[config.mk]
export PLATFORM = asap7
export DESIGN_NAME = apb_req_arbiter
export DESIGN_NICKNAME = d
export VERILOG_FILES = /design/src/rtl/apb_arb_pkg.sv /design/src/rtl/rr_arbiter.sv /design/src/rtl/apb_req_arbiter.sv
export SDC_FILE = /design/constraint.sdc
export NUM_CORES = 1
export LEC_CHECK = 0
export BUFFER_PORTS_ARGS = -buffer_cell BUFx2_ASAP7_75t_R
export CELL_PAD_IN_SITES_DETAIL_PLACEMENT = 2
export CELL_PAD_IN_SITES_GLOBAL_PLACEMENT = 2
export CORE_ASPECT_RATIO = 1.75
export CORE_MARGIN = 1
export CORE_UTILIZATION = 28
export CORNER = TC
export CTS_CLUSTER_DIAMETER = 40
export DETAILED_ROUTE_END_ITERATION = 10
export HOLD_SLACK_MARGIN = 2.0
export PLACE_DENSITY_LB_ADDON = 0.1
export SLEW_MARGIN = 30
export SYNTH_ARGS = -nofsm -noshare
export SYNTH_HDL_FRONTEND = slang
export SYNTH_SLANG_ARGS = --single-unit
[constraint.sdc]
# times in ps, capacitances in fF
create_clock -name pclk -period 335 [get_ports pclk]
set_input_delay 67 -clock pclk [delete_from_list [all_inputs] [get_ports pclk]]
set_output_delay 67 -clock pclk [all_outputs]
set_load 1 [all_outputs]
[src/rtl/apb_arb_pkg.sv]
// Shared APB arbiter definitions: state encoding, default bus widths and the ACCESS wait limit.
// The AW/DW defaults are also used by the existing APB master and slave.
package apb_arb_pkg;

  localparam logic [1:0] ST_IDLE   = 2'd0;
  localparam logic [1:0] ST_SETUP  = 2'd1;
  localparam logic [1:0] ST_ACCESS = 2'd2;

  localparam int APB_AW          = 32;
  localparam int APB_DW          = 32;
  localparam int APB_TIMEOUT_CYC = 16;

  typedef enum logic [1:0] {
    S_IDLE   = ST_IDLE,
    S_SETUP  = ST_SETUP,
    S_ACCESS = ST_ACCESS
  } state_e;

endpackage

[src/rtl/rr_arbiter.sv]
// Round-robin pick: first set request scanning upward from ptr+1, wrapping mod NREQ.
// Purely combinational; the caller owns and updates the pointer.
module rr_arbiter #(
  parameter int NREQ = 4,
  parameter int IW   = $clog2(NREQ)
) (
  input  logic [NREQ-1:0] req,
  input  logic [IW-1:0]   ptr,
  output logic [NREQ-1:0] gnt,
  output logic [IW-1:0]   idx
);

  logic found;

  always_comb begin
    gnt   = '0;
    idx   = '0;
    found = 1'b0;
    for (int k = 1; k <= NREQ; k++) begin
      if (!found && req[(int'(ptr) + k) % NREQ]) begin
        found                          = 1'b1;
        gnt[(int'(ptr) + k) % NREQ]    = 1'b1;
        idx                            = IW'((int'(ptr) + k) % NREQ);
      end
    end
  end

endmodule

[src/rtl/apb_req_arbiter.sv]
// Shares one APB master port among NREQ requesters with round-robin arbitration; 2 cycles minimum per transfer.
// req_ready is a combinational one-hot accept in IDLE or the completing ACCESS cycle; pready stalls ACCESS.
// Optional ACCESS timeout abort is enabled by defining APB_TIMEOUT_EN.
module apb_req_arbiter
  import apb_arb_pkg::*;
#(
  parameter int NREQ        = 4,
  parameter int AW          = APB_AW,
  parameter int DW          = APB_DW,
  parameter int TIMEOUT_CYC = APB_TIMEOUT_CYC
) (
  input  logic               pclk,
  input  logic               prst,
  input  logic [NREQ-1:0]    req_valid,
  input  logic [NREQ-1:0]    req_write,
  input  logic [NREQ*AW-1:0] req_addr,
  input  logic [NREQ*DW-1:0] req_wdata,
  output logic [NREQ-1:0]    req_ready,
  output logic [NREQ-1:0]    rsp_valid,
  output logic [DW-1:0]      rsp_rdata,
  output logic               rsp_err,
  output logic               psel,
  output logic               penable,
  output logic               pwrite,
  output logic [AW-1:0]      paddr,
  output logic [DW-1:0]      pwdata,
  input  logic [DW-1:0]      prdata,
  input  logic               pready,
  input  logic               pslverr
);

  localparam int IW = $clog2(NREQ);

  state_e            state_q, state_d;
  logic [IW-1:0]     rr_ptr_q, rr_ptr_d;
  logic [IW-1:0]     owner_q, owner_d;
  logic [AW-1:0]     paddr_q, paddr_d;
  logic [DW-1:0]     pwdata_q, pwdata_d;
  logic              pwrite_q, pwrite_d;
  logic [NREQ-1:0]   rsp_valid_q, rsp_valid_d;
  logic [DW-1:0]     rsp_rdata_q, rsp_rdata_d;
  logic              rsp_err_q, rsp_err_d;
  logic              arb_en;
  logic [NREQ-1:0]   gnt;
  logic [IW-1:0]     gnt_idx;

`ifdef APB_TIMEOUT_EN
  localparam int CW = $clog2(TIMEOUT_CYC + 1);
  logic [CW-1:0]     cnt_q, cnt_d;
`endif

  rr_arbiter #(.NREQ(NREQ), .IW(IW)) u_rr (
    .req (req_valid),
    .ptr (rr_ptr_q),
    .gnt (gnt),
    .idx (gnt_idx)
  );

  always_comb begin
    state_d     = state_q;
    rr_ptr_d    = rr_ptr_q;
    owner_d     = owner_q;
    paddr_d     = paddr_q;
    pwdata_d    = pwdata_q;
    pwrite_d    = pwrite_q;
    rsp_valid_d = '0;
    rsp_rdata_d = rsp_rdata_q;
    rsp_err_d   = rsp_err_q;
    arb_en      = 1'b0;
`ifdef APB_TIMEOUT_EN
    cnt_d       = cnt_q;
`endif
    unique case (state_q)
      S_IDLE:  arb_en = 1'b1;
      S_SETUP: begin
        state_d = S_ACCESS;
`ifdef APB_TIMEOUT_EN
        cnt_d   = '0;
`endif
      end
      S_ACCESS: begin
        if (pready) begin
          rsp_valid_d = NREQ'(1) << owner_q;
          if (!pwrite_q) rsp_rdata_d = prdata;
          rsp_err_d   = pslverr;
          state_d     = S_IDLE;
          arb_en      = 1'b1;
        end
`ifdef APB_TIMEOUT_EN
        // Abort on the TIMEOUT_CYC-th stalled cycle; no back-to-back grant here.
        else if (cnt_q == CW'(TIMEOUT_CYC - 1)) begin
          rsp_valid_d = NREQ'(1) << owner_q;
          rsp_rdata_d = '0;
          rsp_err_d   = 1'b1;
          state_d     = S_IDLE;
        end else begin
          cnt_d = cnt_q + 1'b1;
        end
`endif
      end
      default: state_d = S_IDLE;
    endcase

    if (arb_en && |req_valid) begin
      state_d  = S_SETUP;
      owner_d  = gnt_idx;
      rr_ptr_d = gnt_idx;
      paddr_d  = req_addr[gnt_idx*AW +: AW];
      pwdata_d = req_wdata[gnt_idx*DW +: DW];
      pwrite_d = req_write[gnt_idx];
    end
  end

  always_ff @(posedge pclk or negedge prst) begin
    if (!prst) begin
      state_q     <= S_IDLE;
      rr_ptr_q    <= IW'(NREQ - 1);
      owner_q     <= '0;
      paddr_q     <= '0;
      pwdata_q    <= '0;
      pwrite_q    <= 1'b0;
      rsp_valid_q <= '0;
      rsp_rdata_q <= '0;
      rsp_err_q   <= 1'b0;
    end else begin
      state_q     <= state_d;
      rr_ptr_q    <= rr_ptr_d;
      owner_q     <= owner_d;
      paddr_q     <= paddr_d;
      pwdata_q    <= pwdata_d;
      pwrite_q    <= pwrite_d;
      rsp_valid_q <= rsp_valid_d;
      rsp_rdata_q <= rsp_rdata_d;
      rsp_err_q   <= rsp_err_d;
    end
  end

`ifdef APB_TIMEOUT_EN
  always_ff @(posedge pclk or negedge prst) begin
    if (!prst) cnt_q <= '0;
    else       cnt_q <= cnt_d;
  end
`endif

  assign req_ready = arb_en ? gnt : '0;
  assign psel      = (state_q != S_IDLE);
  assign penable   = (state_q == S_ACCESS);
  assign pwrite    = pwrite_q;
  assign paddr     = paddr_q;
  assign pwdata    = pwdata_q;
  assign rsp_valid = rsp_valid_q;
  assign rsp_rdata = rsp_rdata_q;
  assign rsp_err   = rsp_err_q;

endmodule

[asap7_excerpts/config.mk]
# Excerpt of asap7/config.mk
# The design's config.mk overrides what is set with ?=.
export DONT_USE_CELLS          = *x1p*_ASAP7* *xp*_ASAP7*
export DONT_USE_CELLS          += SDF* ICG*
export IO_PLACER_H             ?= M4
export IO_PLACER_V             ?= M5
export MIN_ROUTING_LAYER       ?= M2
export MIN_CLK_ROUTING_LAYER   ?= M4
export MAX_ROUTING_LAYER       ?= M7
[asap7_excerpts/tech.lef]
# Excerpt of asap7/lef/asap7_tech_1x_201209.lef
LAYER M1
  TYPE ROUTING ;
  DIRECTION VERTICAL ;
  PITCH 0.036 ;
  WIDTH 0.018 ;
END M1
LAYER M2
  TYPE ROUTING ;
  DIRECTION HORIZONTAL ;
  WIDTH 0.018 ;
  PITCH 0.045 0.036 ;
END M2
LAYER M3
  TYPE ROUTING ;
  DIRECTION VERTICAL ;
  PITCH 0.036 ;
  WIDTH 0.018 ;
END M3
LAYER M4
  TYPE ROUTING ;
  DIRECTION HORIZONTAL ;
  PITCH 0.048 ;
  WIDTH 0.024 ;
END M4
LAYER M5
  TYPE ROUTING ;
  DIRECTION VERTICAL ;
  PITCH 0.048 ;
  WIDTH 0.024 ;
END M5
LAYER M6
  TYPE ROUTING ;
  DIRECTION HORIZONTAL ;
  PITCH 0.064 ;
  WIDTH 0.032 ;
END M6
LAYER M7
  TYPE ROUTING ;
  DIRECTION VERTICAL ;
  PITCH 0.064 ;
  WIDTH 0.032 ;
  TYPE ROUTING ;
  DIRECTION VERTICAL ;
END M7
# Excerpt of asap7/lef/asap7sc7p5t_28_R_1x_220121a.lef
SITE asap7sc7p5t
  CLASS CORE ;
  SIZE 0.054 BY 0.270 ;
END asap7sc7p5t
[asap7_excerpts/setRC.tcl]
# Excerpt of asap7/setRC.tcl
# Resistance in kohm and capacitance in fF, per um of wire. Final timing uses extracted values instead.
set_layer_rc -layer M2 -resistance 4.62311E-02 -capacitance 1.84542E-01
set_layer_rc -layer M3 -resistance 3.63251E-02 -capacitance 1.53955E-01
set_layer_rc -layer M4 -resistance 2.03083E-02 -capacitance 1.89434E-01
set_layer_rc -layer M5 -resistance 1.93005E-02 -capacitance 1.71593E-01
set_layer_rc -layer M6 -resistance 1.18619E-02 -capacitance 1.76146E-01
set_layer_rc -layer M7 -resistance 1.25311E-02 -capacitance 1.47030E-01
set_wire_rc -signal -resistance 3.23151E-02 -capacitance 1.73323E-01
set_wire_rc -clock -resistance 5.13971E-02 -capacitance 1.44549E-01
[asap7_excerpts/cells.lib]
/* An excerpt, not the whole library; the values are those that the flow read. Cells: for some kinds
   of gate, the type with the most instances after synthesis of the first run. Some cells of the
   worst setup path after synthesis of the first run are included. Some of that path's arcs have
   their delay table, in full. Further tables are examples, with their first few index points only.
   Units and nominal conditions, the same in each file, are given once. Other cells, attributes and
   tables are omitted. */
/* asap7/lib/NLDM/asap7sc7p5t_AO_RVT_TT_nldm_211120.lib.gz */
library (asap7sc7p5t_AO_RVT_TT_nldm_211120) {
  delay_model : table_lookup;
  capacitive_load_unit (1,ff);
  leakage_power_unit : "1pW";
  time_unit : "1ps";
  voltage_unit : "1V";
  nom_temperature : 25;
  nom_voltage : 0.7;
  operating_conditions (PVT_0P7V_25C) {
    process : 1;
    temperature : 25;
    voltage : 0.7;
  }
  cell (AO21x1_ASAP7_75t_R) {
    area : 0.08748;
    leakage_power () {
      value : 121.333;
    }
    pin (Y) {
      direction : output;
      function : "(A1 * A2) + (B)";
    }
    pin (A1) {
      direction : input;
      capacitance : 0.556025;
    }
    pin (A2) {
      direction : input;
      capacitance : 0.57002;
    }
    pin (B) {
      direction : input;
      capacitance : 0.570737;
    }
  }
}
/* asap7/lib/NLDM/asap7sc7p5t_INVBUF_RVT_TT_nldm_220122.lib.gz */
library (asap7sc7p5t_INVBUF_RVT_TT_nldm_211120) {
  lu_table_template (delay_template_7x7_x1) {
    variable_1 : input_net_transition;
    variable_2 : total_output_net_capacitance;
  }
  cell (BUFx3_ASAP7_75t_R) {
    area : 0.08748;
    pin (Y) {
      direction : output;
      function : "A";
      timing () {
        related_pin : "A";
        timing_sense : positive_unate;
        timing_type : combinational;
        cell_rise (delay_template_7x7_x1) {
          index_1 ("5, 10, 20, 40, 80, 160, 320");
          index_2 ("1.44, 2.88, 5.76, 11.52, 23.04, 46.08, 92.16");
          values ( \
            "15.3359, 17.743, 21.9643, 29.8402, 45.2127, 75.7325, 136.685", \
            "17.108, 19.5031, 23.7218, 31.6066, 46.9681, 77.5072, 138.462", \
            "20.3993, 22.7706, 26.961, 34.7612, 50.1283, 80.6707, 141.619", \
            "25.6271, 28.069, 32.3295, 40.228, 55.5787, 85.9752, 146.954", \
            "32.6833, 35.2581, 39.5581, 47.4627, 62.842, 93.3083, 154.336", \
            "41.9449, 44.8229, 49.3642, 57.2867, 72.6131, 103.187, 164.469", \
            "53.6869, 56.99, 62.0785, 70.2437, 85.4655, 115.86, 176.886" \
          );
        }
      }
    }
    pin (A) {
      direction : input;
      capacitance : 0.62959;
    }
  }
  cell (INVx1_ASAP7_75t_R) {
    area : 0.04374;
    leakage_power () {
      value : 51.1588;
    }
    pin (Y) {
      direction : output;
      function : "!A";
      timing () {
        related_pin : "A";
        timing_sense : negative_unate;
        timing_type : combinational;
        cell_rise (delay_template_7x7_x1) {
          index_1 ("5, 10, 20, 40, 80, 160, 320");
          index_2 ("0.72, 1.44, 2.88, 5.76, 11.52, 23.04, 46.08");
          values ( \
            "6.90715, 9.84125, 15.5755, 26.9756, 49.6911, 95.0852, 185.841", \
            "8.69936, 11.6159, 17.3129, 28.738, 51.4415, 96.774, 187.526", \
            "11.5932, 15.2686, 21.1646, 32.4575, 55.0418, 100.506, 191.151", \
            "15.6899, 20.6986, 28.2361, 39.9619, 62.513, 107.798, 198.791", \
            "21.0838, 28.1233, 38.7407, 54.3196, 77.9532, 123.03, 213.516", \
            "28.5652, 38.3047, 53.061, 74.7708, 106.1, 154.007, 243.749", \
            "38.8422, 52.0426, 72.259, 102.852, 146.785, 210.057, 305.864" \
          );
        }
      }
    }
    pin (A) {
      direction : input;
      capacitance : 0.619928;
    }
  }
}
/* asap7/lib/NLDM/asap7sc7p5t_SEQ_RVT_TT_nldm_220123.lib */
library (asap7sc7p5t_SEQ_RVT_TT_nldm_220123) {
  power_lut_template (passive_power_template_7x1) {
    variable_1 : input_transition_time;
  }
  cell (DFFASRHQNx1_ASAP7_75t_R) {
    area : 0.37908;
    leakage_power () {
      value : 288.555;
    }
    pin (QN) {
      direction : output;
      function : "IQN";
    }
    pin (CLK) {
      direction : input;
      capacitance : 0.462899;
      internal_power () {
        when : "(!D * !RESETN * !SETN * !QN)";
        rise_power (passive_power_template_7x1) {
          index_1 ("5, 10, 20");
          values ( \
            "0.267014, 0.264108, 0.259228" \
          );
        }
      }
    }
    pin (D) {
      direction : input;
      capacitance : 0.561679;
    }
    pin (RESETN) {
      direction : input;
      capacitance : 0.73979;
    }
    pin (SETN) {
      direction : input;
      capacitance : 1.07945;
    }
    ff (IQN,IQNN) {
      clear : "!SETN";
      clocked_on : "CLK";
      next_state : "!D";
      preset : "!RESETN";
    }
  }
}
/* asap7/lib/NLDM/asap7sc7p5t_SIMPLE_RVT_TT_nldm_211120.lib.gz */
library (asap7sc7p5t_SIMPLE_RVT_TT_nldm_211120) {
  lu_table_template (delay_template_7x7_x1) {
    variable_1 : input_net_transition;
    variable_2 : total_output_net_capacitance;
  }
  power_lut_template (power_template_7x7_x1) {
    variable_1 : input_transition_time;
    variable_2 : total_output_net_capacitance;
  }
  cell (AND2x2_ASAP7_75t_R) {
    area : 0.08748;
    leakage_power () {
      value : 149.786;
    }
    pin (Y) {
      direction : output;
      function : "(A * B)";
      internal_power () {
        related_pin : "B";
        rise_power (power_template_7x7_x1) {
          index_1 ("5, 10, 20");
          index_2 ("1.44, 2.88, 5.76");
          values ( \
            "0.175097, 0.183024, 0.191141", \
            "0.171715, 0.179555, 0.187858", \
            "0.165623, 0.170173, 0.177414" \
          );
        }
      }
    }
    pin (A) {
      direction : input;
      capacitance : 0.483326;
    }
    pin (B) {
      direction : input;
      capacitance : 0.526322;
    }
  }
  cell (NOR2x1_ASAP7_75t_R) {
    area : 0.08748;
    pin (Y) {
      direction : output;
      function : "(!A * !B)";
      timing () {
        related_pin : "A";
        timing_sense : negative_unate;
        timing_type : combinational;
        cell_fall (delay_template_7x7_x1) {
          index_1 ("5, 10, 20, 40, 80, 160, 320");
          index_2 ("0.72, 1.44, 2.88, 5.76, 11.52, 23.04, 46.08");
          values ( \
            "8.83461, 11.2902, 16.0554, 25.5098, 44.2262, 81.657, 156.35", \
            "10.4794, 12.9493, 17.715, 27.2421, 45.9406, 83.2895, 157.99", \
            "13.661, 16.4268, 21.2972, 30.6636, 49.3392, 86.7716, 161.498", \
            "18.1092, 21.9899, 28.065, 37.7846, 56.781, 93.8669, 168.34", \
            "24.4864, 29.4085, 37.7984, 50.833, 71.2877, 108.57, 182.611", \
            "33.0952, 39.8485, 51.2644, 69.1063, 96.1583, 137.733, 211.773", \
            "45.3213, 54.3711, 69.6452, 93.8672, 130.264, 186.34, 269.013" \
          );
        }
      }
    }
    pin (A) {
      direction : input;
      capacitance : 1.00136;
    }
    pin (B) {
      direction : input;
      capacitance : 1.01718;
    }
  }
}
## The excerpt's cells in the synthesized netlist of the first run

Instances and area:

| library cell | number | area (µm²) |
|---|---|---|
| AND2x2 | 159 | 13.909 |
| AO21x1 | 134 | 11.722 |
| INVx1 | 109 | 4.768 |
| DFFASRHQNx1 | 108 | 40.941 |
| NOR2x1 | 32 | 2.799 |
| BUFx3 | 13 | 1.137 |
| types not in the excerpt (20) | 228 | 25.005 |
| all cells | 783 | 100.281 |

## Slew, load and delay along the worst setup path after synthesis of the first run

Ideal clock, no wire load.

- Path type: input to register
- Input arrival: 67.0 ps

Arc by arc:

| library cell | timing arc | transitions | input transition (ps) | output load (fF) | cell delay (ps) |
|---|---|---|---|---|---|
| BUFx3 | A to Y | rise to rise | 0.0 | 5.23 | 19.4 |
| NOR2x1 | A to Y | rise to fall | 19.5 | 2.31 | 19.2 |
| INVx1 | A to Y | fall to rise | 22.6 | 0.55 | 11.2 |
| OA21x2 | A1 to Y | rise to rise | 12.0 | 1.20 | 22.6 |
| BUFx6f | A to Y | rise to rise | 11.3 | 4.34 | 18.1 |
| INVx3 | A to Y | rise to fall | 10.7 | 3.14 | 8.8 |
| NOR2x1 | A to Y | fall to rise | 9.7 | 1.16 | 12.7 |
| BUFx3 | A to Y | rise to rise | 16.1 | 5.00 | 24.6 |
| BUFx2 | A to Y | rise to rise | 18.9 | 4.97 | 29.5 |
| AO221x1 | A1 to Y | rise to rise | 25.6 | 0.56 | 31.8 |

- Arrival: 264.9 ps
- Data required time: 313.7 ps
- Setup slack: 48.7 ps

==> results.ini, run 1 <==
[status]
status = complete, no violations

[flow_run]
maxCapViolations = 0

[setup_path]
criticalPathCategory = flop to output pin
end_kind = output pin
cp.arrival_ps = 258
cp-start-kind = flop
worstPathRequired_ps = 268
critPathMaxFanout = 6

[synthesis]
avgSynthCellArea_sq_um = 0.128
yosys_warnings = 1
syn-instance-count = 783
synth_seq_area_share_pct = 40.8
ys_seq_elements = 108
yosysUniqueCellTypes = 26
netlist_area_sq_um = 100

[place]
dp_hpwl_um = 2900
dp_slack_ps = 19.2
port_buffers = 407
gp_congestion = 0.551

[sta]
report.final.setup_viol = 0
maxSlewHeadroom_pct = 46.9
finalHoldViolCount = 0
fin_ws_ps = 9.92
tightestPinTransition_ps = 170
maxSlewViolCount = 0
setup_tns_ps = 0
rsz0062_at_grt = true
period_share_pct = 97.0
fin_skew_ps = 4.74
clock.fmax_ghz = 3.08
period_minus_slack_ps = 325

[finish]
fillers = 2378
drive_gt1_share_pct = 52.7
seqCellArea_sq_um = 40.9
layout.nets = 1586
multi_input_area_sq_um = 49.1
n_antenna_cell = 0
area_delta_synth_final_pct = 42.3

[die]
die_h_um = 27.0
rows = 92
core_sq_um = 354
initial_core_util_pct = 28.3
dieArea_sq_um = 441
io-pin-count = 408
die_w_um = 16.3

[clocking]
cts_buffers = 9
cts_sinks = 108
clock_path_buffers = 2
cts_max_level = 3
cts_tree = done
clkLatencyLatePin_ps = 60
root_buffer = BUFx8
clk_pin_slew_ps = 24
hold_buffers = 0

[global_route]
grt_pass1_vias = 9351
grtUsageTotal_pct = 9.85
grt_max_degree = 45
grt_overflow = 0
grt_first_pass_wirelength_um = 5360

[detailed_routing]
routed_via_density = 6.19
drt_wl_total_um = 3610
wire_per_inst_um = 2.45
ant_nets = 0
drc = 0
drtPass1Iterations = 4
vias = 9137
drt_iter0_markers = 181

[power]
total_power_uw = 2520
irDropWorstVdd_mv = 4.52
leakage_uw = 0.103
p_per_area_nw_per_um2 = 17600

[hold_path]
hold_path_class = input pin to async pin

==> critical path, cell delays in order, from the launching register on <==
cell and delay [ps]:
DFFASRHQNx1 67, BUFx3 30, AO21x1 29, AOI21x1 13
AO21x1 17, AND3x1 25, BUFx3 18
==> area by class of cell <==
cell class	count	area share [%]
multi-input combinational	499	34.4
clock inverter	7	1.36
sequential	108	28.7
tie	108	3.31
inverter	111	3.44
timing repair buffer	449	24.0
tap	184	3.76
clock buffer	9	1.10
==> stage by stage <==
stage | hold slack [ps] | util (%) | cells | instance area (sq um)
finish | 13.0 | 40.3 | 1475 | 143
global placement | 65.5 | 39.2 | 1455 | 139
detailed placement | 66.0 | 39.2 | 1455 | 139
floorplan | 40.3 | - | 890 | 105
global route | 14.6 | 40.3 | 1475 | 143
CTS | 16.1 | 40.3 | 1473 | 143
==> cells in the final DEF (no fill, tap or decap) <==
cell          synthesis  layout
TIEHIx1               1     108
AO221x1              67      67
BUFx2                46     404
AO22x1                1       1
NAND2x1               6       6
OA222x2               1       1
OA211x2               1       1
BUFx8                 0       9
AND2x4               10      10
INVx8                 0       1
AOI21x1               4       4
BUFx3                13      31
INVx3                 2       2
AO21x1              134     134
CKINVDCx8             0       1
INVx5                 0       1
BUFx6f                3      14
AND2x2              159     159
DFFASRHQNx1         108     108
OR3x1                 1       1
OAI21x1               1       1
CKINVDCx10            0       2
OA21x2               41      41
CKINVDCx5p33          0       1
AND3x1               38      38
AND4x1                1       1
OR2x2                 1       1
CKINVDCx6p67          0       1
INVx1               109     109
AO21x2                1       1
NOR2x1               32      32
==> final timing paths <==
path	slack [ps]	depth (start not counted)	end	from
max	10	6	req_ready[1]	rr_ptr_q[1]
min	13	1	pwdata[14]	prst
max reg2reg	27	9	pwdata[18]	rr_ptr_q[1]
min reg2reg	64	1	rsp_valid[0]	owner_q[1]
max in group asynchronous	206	2	rsp_rdata[7]	prst
min in group pclk	25	2	rsp_err	pslverr
==> flip-flops by register name, indices dropped and copies added, names as in the netlist <==
register	flops
paddr	32
pwdata	32
rsp_rdata	32
rsp_valid	4
owner_q	2
rr_ptr_q	2
state_q	2
pwrite	1
rsp_err	1
==> cell families after synthesis <==
group,Yosys count,share of synthesized area (%)
AO/OA/AOI/OAI,251,26.7
AND/OR/NAND/NOR,248,22.2
buffers and inverters,175,10.2
flip-flops,108,40.8
other,1,0.0436
==> power breakdown <==
group	switching, uW	internal [uW]	leakage, uW
logic	734	796	0.0814
registers	82.4	622	0.0182
clock network	169	113	0.00353
==> timing repair <==
action,4_1_cts,5_1_grt
setup endpoints to repair,2,3
hold endpoints to repair,0,0
setup buffers,2,3
gates resized for setup,0,2
pin swaps,0,3
==> routing by layer <==
layer	up-vias	track usage [%]	wire length (um)
M1	3505	-	-
M2	4856	19.5	1250
M3	602	17.8	1550
M4	172	6.65	550
M5	2	5.02	253
M6	0	0	0
M7	-	0	0
==> synthesized netlist by cell type <==
cell | number | share of area, %
AND2x2 | 159 | 14
AO21x1 | 134 | 12
INVx1 | 109 | 4.8
DFFASRHQNx1 | 108 | 41
AO221x1 | 67 | 9.7
BUFx2 | 46 | 3.3
OA21x2 | 41 | 4.2
AND3x1 | 38 | 3.3
NOR2x1 | 32 | 2.8
BUFx3 | 13 | 1.1
AND2x4 | 10 | 1.5
NAND2x1 | 6 | 0.52
AOI21x1 | 4 | 0.47
BUFx6f | 3 | 0.44
INVx3 | 2 | 0.15
AND4x1 | 1 | 0.10
AO21x2 | 1 | 0.10
AO22x1 | 1 | 0.13
BUFx12f | 1 | 0.26
BUFx4f | 1 | 0.12
OA211x2 | 1 | 0.12
OA222x2 | 1 | 0.17
OAI21x1 | 1 | 0.12
OR2x2 | 1 | 0.087
OR3x1 | 1 | 0.087
TIEHIx1 | 1 | 0.044
(Power assumes the default switching activity.)
==> run 2, diff against run 1 <==
ABC_AREA = 1   (was unset)
CORE_UTILIZATION = 30   (was 28)
==> results.ini, run 2 <==
[synthesis]
ys_dominant_reg_cell = DFFASRHQNx1
yosysUniqueCellTypes = 28  ; +7.7%
async_reset_ff_share_pct = 100  ; unchanged
yosys_warnings = 1  ; unchanged
synth_seq_area_share_pct = 31.7  ; -9.1 points
synth.area.top_cells = DFFASRHQNx1 32%, AOI21x1 17%, NOR2x1 8.1%, INVx1 7.0%, AO21x1 5.6%
synth.most_common_cell = INVx1
ys_seq_elements = 108  ; unchanged
netlist_area_sq_um = 129  ; +29%
avgSynthCellArea_sq_um = 0.117  ; -8.5%
ys_top_cells_by_count = 208 x INVx1, 193 x AOI21x1, 120 x NOR2x1, 108 x DFFASRHQNx1, 82 x AO21x1
synth_top_cell_by_area = DFFASRHQNx1
syn-instance-count = 1102  ; +41%
synth_top_area_share_pct = 31.7  ; -9.1 points

[detailed_routing]
drt_wl_total_um = 4750  ; +32%
routed_via_density = 6.20  ; about the same
ant_nets = 0  ; unchanged
m4_length_um = 524  ; -4.7%
wl_m2_um = 1770  ; +41%
vias = 11700  ; +28%
drt_iter0_markers = 184  ; +1.7%
dr_wl_m3_um = 2250  ; +45%
drc = 0  ; unchanged
wire_per_inst_um = 2.51  ; +2.6%
drtPass1Iterations = 4  ; unchanged

[clocking]
cts_sinks = 108  ; unchanged
cts_tree = done
clock_path_buffers = 2  ; unchanged
clk_pin_slew_ps = 24  ; about the same
clkLatencyLatePin_ps = 61  ; about the same
cts_buffers = 9  ; unchanged
cts_max_level = 3  ; unchanged
root_buffer = BUFx8

[setup_path]
end_kind = output pin
worstPathRequired_ps = 268  ; about the same
critPathMaxFanout = 7  ; +1
worst-r2r-cell-count = 15  ; +6
cp-start-kind = flop
cp.arrival_ps = 373  ; +115 ps
criticalPathCategory = flop to output pin

[status]
status = finished with violations
violations = setup timing

[hold_path]
hold_path_class = input pin to async pin

[sta]
report.final.setup_viol = 73  ; +73
fin_skew_ps = 4.64  ; -0.106 ps
finalHoldViolCount = 0  ; unchanged
fin_ws_ps = -105  ; -115 ps
tightestPinTransition_ps = 129  ; -41.2 ps
maxSlewHeadroom_pct = 59.8  ; +13 points
setup_tns_ps = -5295  ; -5295 ps
period_minus_slack_ps = 440  ; +115 ps
maxSlewViolCount = 0  ; unchanged
period_share_pct = 131  ; +34 points
clock.fmax_ghz = 2.27  ; -26%
rsz0062_at_grt = true

[finish]
layout_commonest_cell = BUFx2
drive_gt1_share_pct = 39.2  ; -14 points
n_antenna_cell = 0  ; unchanged
final_cell_mix = 404 x BUFx2, 206 x INVx1, 193 x AOI21x1
area_delta_synth_final_pct = 43.7
layout.nets = 1985  ; +25%

[global_route]
grt_max_degree = 34  ; -24%
grt_pass1_vias = 11700  ; +26%
grt_first_pass_wirelength_um = 7130  ; +33%
grt_overflow = 0  ; unchanged
grtUsageTotal_pct = 11.1  ; +1.2 points

[die]
io-pin-count = 408  ; unchanged
die_h_um = 29.4  ; +8.9%
die_w_um = 17.7  ; +8.4%
dieArea_sq_um = 521  ; +18%
initial_core_util_pct = 30.3  ; +2.0 points
core_sq_um = 426  ; +20%
rows = 101  ; +9.8%

[place]
gp_congestion = 0.554  ; +0.51%
port_buffers = 407  ; unchanged
dp_hpwl_um = 3710  ; +28%

[flow_run]
maxCapViolations = 0  ; unchanged

## run 2: cell count changes in the layout (fill, tap and decap cells not counted), moves of 61 or more
cell / before / now
AOI21x1: 4 / 193
AND2x2: 159 / 4
INVx1: 109 / 206
NOR2x1: 32 / 118
OR2x2: 1 / 72
AO221x1: 67 / 0
NAND2x1: 6 / 67
## run 2: area by class of cell
class | count | area (sq um)
sequential | 108 | 40.9
clock buffer | 9 | 1.57
tap | 202 | 5.89
clock inverter | 7 | 1.53
fill | 2987 | 240
inverter | 209 | 9.19
multi-input combinational | 705 | 72.5
tie | 108 | 4.72
timing repair buffer | 544 | 49.2
## run 2: worst max-delay path: stages, from the launching register on
cell	delay (ps)
DFFASRHQNx1	72
BUFx6f	29
XOR2x2	39
OAI21x1	17
NAND2x2	20
NOR2x2	21
NAND2x2	18
BUFx6f	19
NOR2x1	8
AO21x1	23
OA21x2	25
BUFx3	18
## run 2: cells by family after synthesis
family / after synthesis / synth area share [%]
AND/OR/NAND/NOR: 390 / 29.0
AO/OA/AOI/OAI: 314 / 26.5
buffers and inverters: 288 / 12.7
flip-flops: 108 / 31.7
XOR/XNOR: 1 / 0.124
other: 1 / 0.0339
## run 2: path summary, 6_finish.rpt
check	slack (ps)	startpoint	end
max	-105	rr_ptr_q[0]	req_ready[0]
min	12	prst	paddr[31]
max reg2reg	-79	rr_ptr_q[0]	paddr[22]
min reg2reg	69	rsp_rdata[30]	rsp_rdata[30]
max in group asynchronous	220	prst	rsp_rdata[3]
min in group pclk	24	pslverr	rsp_err
## run 2: metal layers
layer  global-route usage (%)  part of all wire (%)  vias up
M6                          0                     0        0
M3                       22.2                    47      694
M7                          0                     0        -
M5                       3.54                   4.5        0
M4                       5.18                    11      131
M2                       23.2                    37     6401
M1                          -                     -     4504
## run 2: timing repair
item / in CTS / in global routing
pin swaps: 23 / 5
setup buffers: 20 / 4
setup endpoints to repair: 73 / 73
hold buffers: 0 / 0
gates resized for setup: 76 / 19
gates cloned: 14 / 5
## run 2: per-stage QoR
stage | worst slack [ps] | instances | util, % | cell area [sq um] | hold slack, ps
2_1_floorplan | -27.6 | 1209 | - | 134 | 40.3
3_3_place_gp | -46.1 | 1836 | 40.7 | 173 | 69.6
3_5_place_dp | -51.5 | 1836 | 40.7 | 173 | 69.9
4_1_cts | -108 | 1883 | 43.2 | 184 | 11.1
5_1_grt | -119 | 1892 | 43.6 | 186 | 8.79
6_report | -105 | 1892 | 43.6 | 186 | 12.0
Power of run 2 is not shown: default switching activity piles up to over one toggle a cycle in this logic, so the estimate is an artifact.
==> run 3, diff against run 2 <==
CAP_MARGIN = 30   (was unset)
TNS_END_PERCENT = 5   (was unset)
==> results.ini, run 3 (synthesized netlist as in run 2, its figures left out) <==
[sta]
tightestPinTransition_ps = 152  ; +23.0 ps
report.final.setup_viol = 73  ; unchanged
period_minus_slack_ps = 437  ; -3.38 ps
fin_ws_ps = -102  ; +3.38 ps
rsz0062_at_grt = true
finalHoldViolCount = 0  ; unchanged
fin_skew_ps = 4.60  ; -0.0376 ps
period_share_pct = 130  ; -1.0 points
clock.fmax_ghz = 2.29  ; +0.77%
holdWs_ps = 11.6  ; -0.490 ps
maxSlewViolCount = 0  ; unchanged
maxSlewHeadroom_pct = 52.6  ; -7.2 points

[setup_path]
criticalPathCategory = flop to output pin
worstPathRequired_ps = 268  ; about the same
cp_cell_sequence = BUFx2 -> BUFx3 -> NOR2x1 -> OAI21x1 -> NAND2x2 -> BUFx3 -> AND2x2 -> AO21x1 -> AO21x1 -> OA21x2 -> BUFx2
cp-start-kind = flop
end_kind = output pin
worst-path-buf-inv = 4  ; +1
cp.arrival_ps = 370  ; -3 ps
critPathMaxFanout = 5  ; -2
crit_slowest_cell = DFFASRHQNx1
path_delay_family = buffers and inverters
slowest_delay_ps = 66  ; -6 ps

[detailed_routing]
drtPass1Iterations = 3  ; -1
drt_iter0_markers = 159  ; -14%
wl_m2_um = 1670  ; -5.5%
dr_wl_m3_um = 2030  ; -9.7%
routed_via_density = 6.09  ; -1.7%
drt_wl_total_um = 4460  ; -6.3%
m4_length_um = 566  ; +8.0%
drc = 0  ; unchanged
wire_per_inst_um = 2.39  ; -5.0%
vias = 11400  ; -3.0%
ant_nets = 0  ; unchanged

[finish]
n_antenna_cell = 0  ; unchanged
area_delta_synth_final_pct = 38.5
layout.nets = 1960  ; -1.3%
drive_gt1_share_pct = 38.0  ; -1.3 points
final_area_sq_um = 179  ; -3.6%
final_cell_mix = 405 x BUFx2, 205 x INVx1, 193 x AOI21x1
fin_cells = 1867  ; -1.3%
layout_commonest_cell = BUFx2

[place]
dp_slack_ps = -57.0  ; -5.47 ps
dpl.cell_count = 1842  ; +0.33%
port_buffers = 407  ; unchanged
dpl_cell_area_sq_um = 174  ; +0.44%
dp_hpwl_um = 3720  ; +0.34%
gp_congestion = 0.553  ; -0.22%

[global_route]
grtUsageTotal_pct = 10.5  ; -0.56 points
grt_first_pass_wirelength_um = 6820  ; -4.3%
grt_max_degree = 36  ; +5.9%
grt_overflow = 0  ; unchanged
grt_pass1_vias = 11700  ; -0.71%

[die]
rows = 101  ; unchanged
die_w_um = 17.7  ; unchanged
die_h_um = 29.4  ; unchanged
dieArea_sq_um = 521  ; unchanged
initial_core_util_pct = 30.3  ; unchanged
io-pin-count = 408  ; unchanged
core_sq_um = 426  ; unchanged

[clocking]
clk_pin_slew_ps = 24  ; about the same
clkLatencyLatePin_ps = 61  ; about the same
clock_path_buffers = 2  ; unchanged
cts_sinks = 108  ; unchanged
root_buffer = BUFx8
cts_max_level = 3  ; unchanged
hold_buffers = 0  ; unchanged
cts_buffers = 9  ; unchanged
cts_tree = done

[hold_path]
hold_path_class = input pin to async pin

[status]
violations = setup timing
status = finished with violations

[flow_run]
maxCapViolations = 0  ; unchanged

[run 3: cell types whose count changed in the layout (fill, tap and decap cells not counted), moves of 2 or more]
| cell | delta |
|---|---|
| BUFx10 | -4 |
| BUFx6f | +9 |
| BUFx3 | -2 |
| NAND2x1 | +7 |
| NAND2x2 | -7 |
| BUFx12f | -24 |
| BUFx4f | -4 |
[run 3: final cells by class]
| class | instances | area [sq um] |
|---|---|---|
| multi-input cells | 705 | 72.0 |
| well taps | 202 | 5.89 |
| tie cells | 108 | 4.72 |
| inverters | 209 | 9.20 |
| clock inverters | 7 | 1.71 |
| repair buffers | 519 | 42.7 |
| clock buffers | 9 | 1.57 |
| flip-flops and latches | 108 | 40.9 |
| fillers | 2954 | 247 |
[run 3: final timing paths]
kind | endpoint | slack [ps] | depth (start not counted) | start
setup / recovery | req_ready[1] | -102 | 11 | rr_ptr_q[0]
hold / removal | paddr[31] | 12 | 1 | prst
setup reg to reg | pwdata[30] | -86 | 15 | rr_ptr_q[0]
hold reg to reg | paddr[30] | 69 | 3 | paddr[30]
max in group asynchronous | rsp_rdata[5] | 212 | 2 | prst
min in group pclk | rsp_err | 23 | 2 | pslverr
[run 3: per-stage QoR]
stage	TNS [ps]	util (%)
after floorplan	-1821	-
after global placement	-3199	40.8
after detailed placement	-3495	40.8
after CTS	-4568	42.0
after global routing	-6581	42.0
final	-5434	42.0
[run 3: per-layer routing]
metal	vias to the layer above	part of all wire (%)	global-route usage, %
M7	-	0	0
M6	0	0	0
M5	0	4.3	3.24
M4	141	13	6.23
M3	660	46	20.3
M2	6121	37	21.8
M1	4454	-	-
[run 3: repair_timing]
action | CTS | global route
setup endpoints to repair | 73 | 73
gates resized for setup | 18 | 0
pin swaps | 8 | 2
setup buffers | 7 | 1
gates cloned | 1 | 0
Power of run 3 is left out for the same reason.
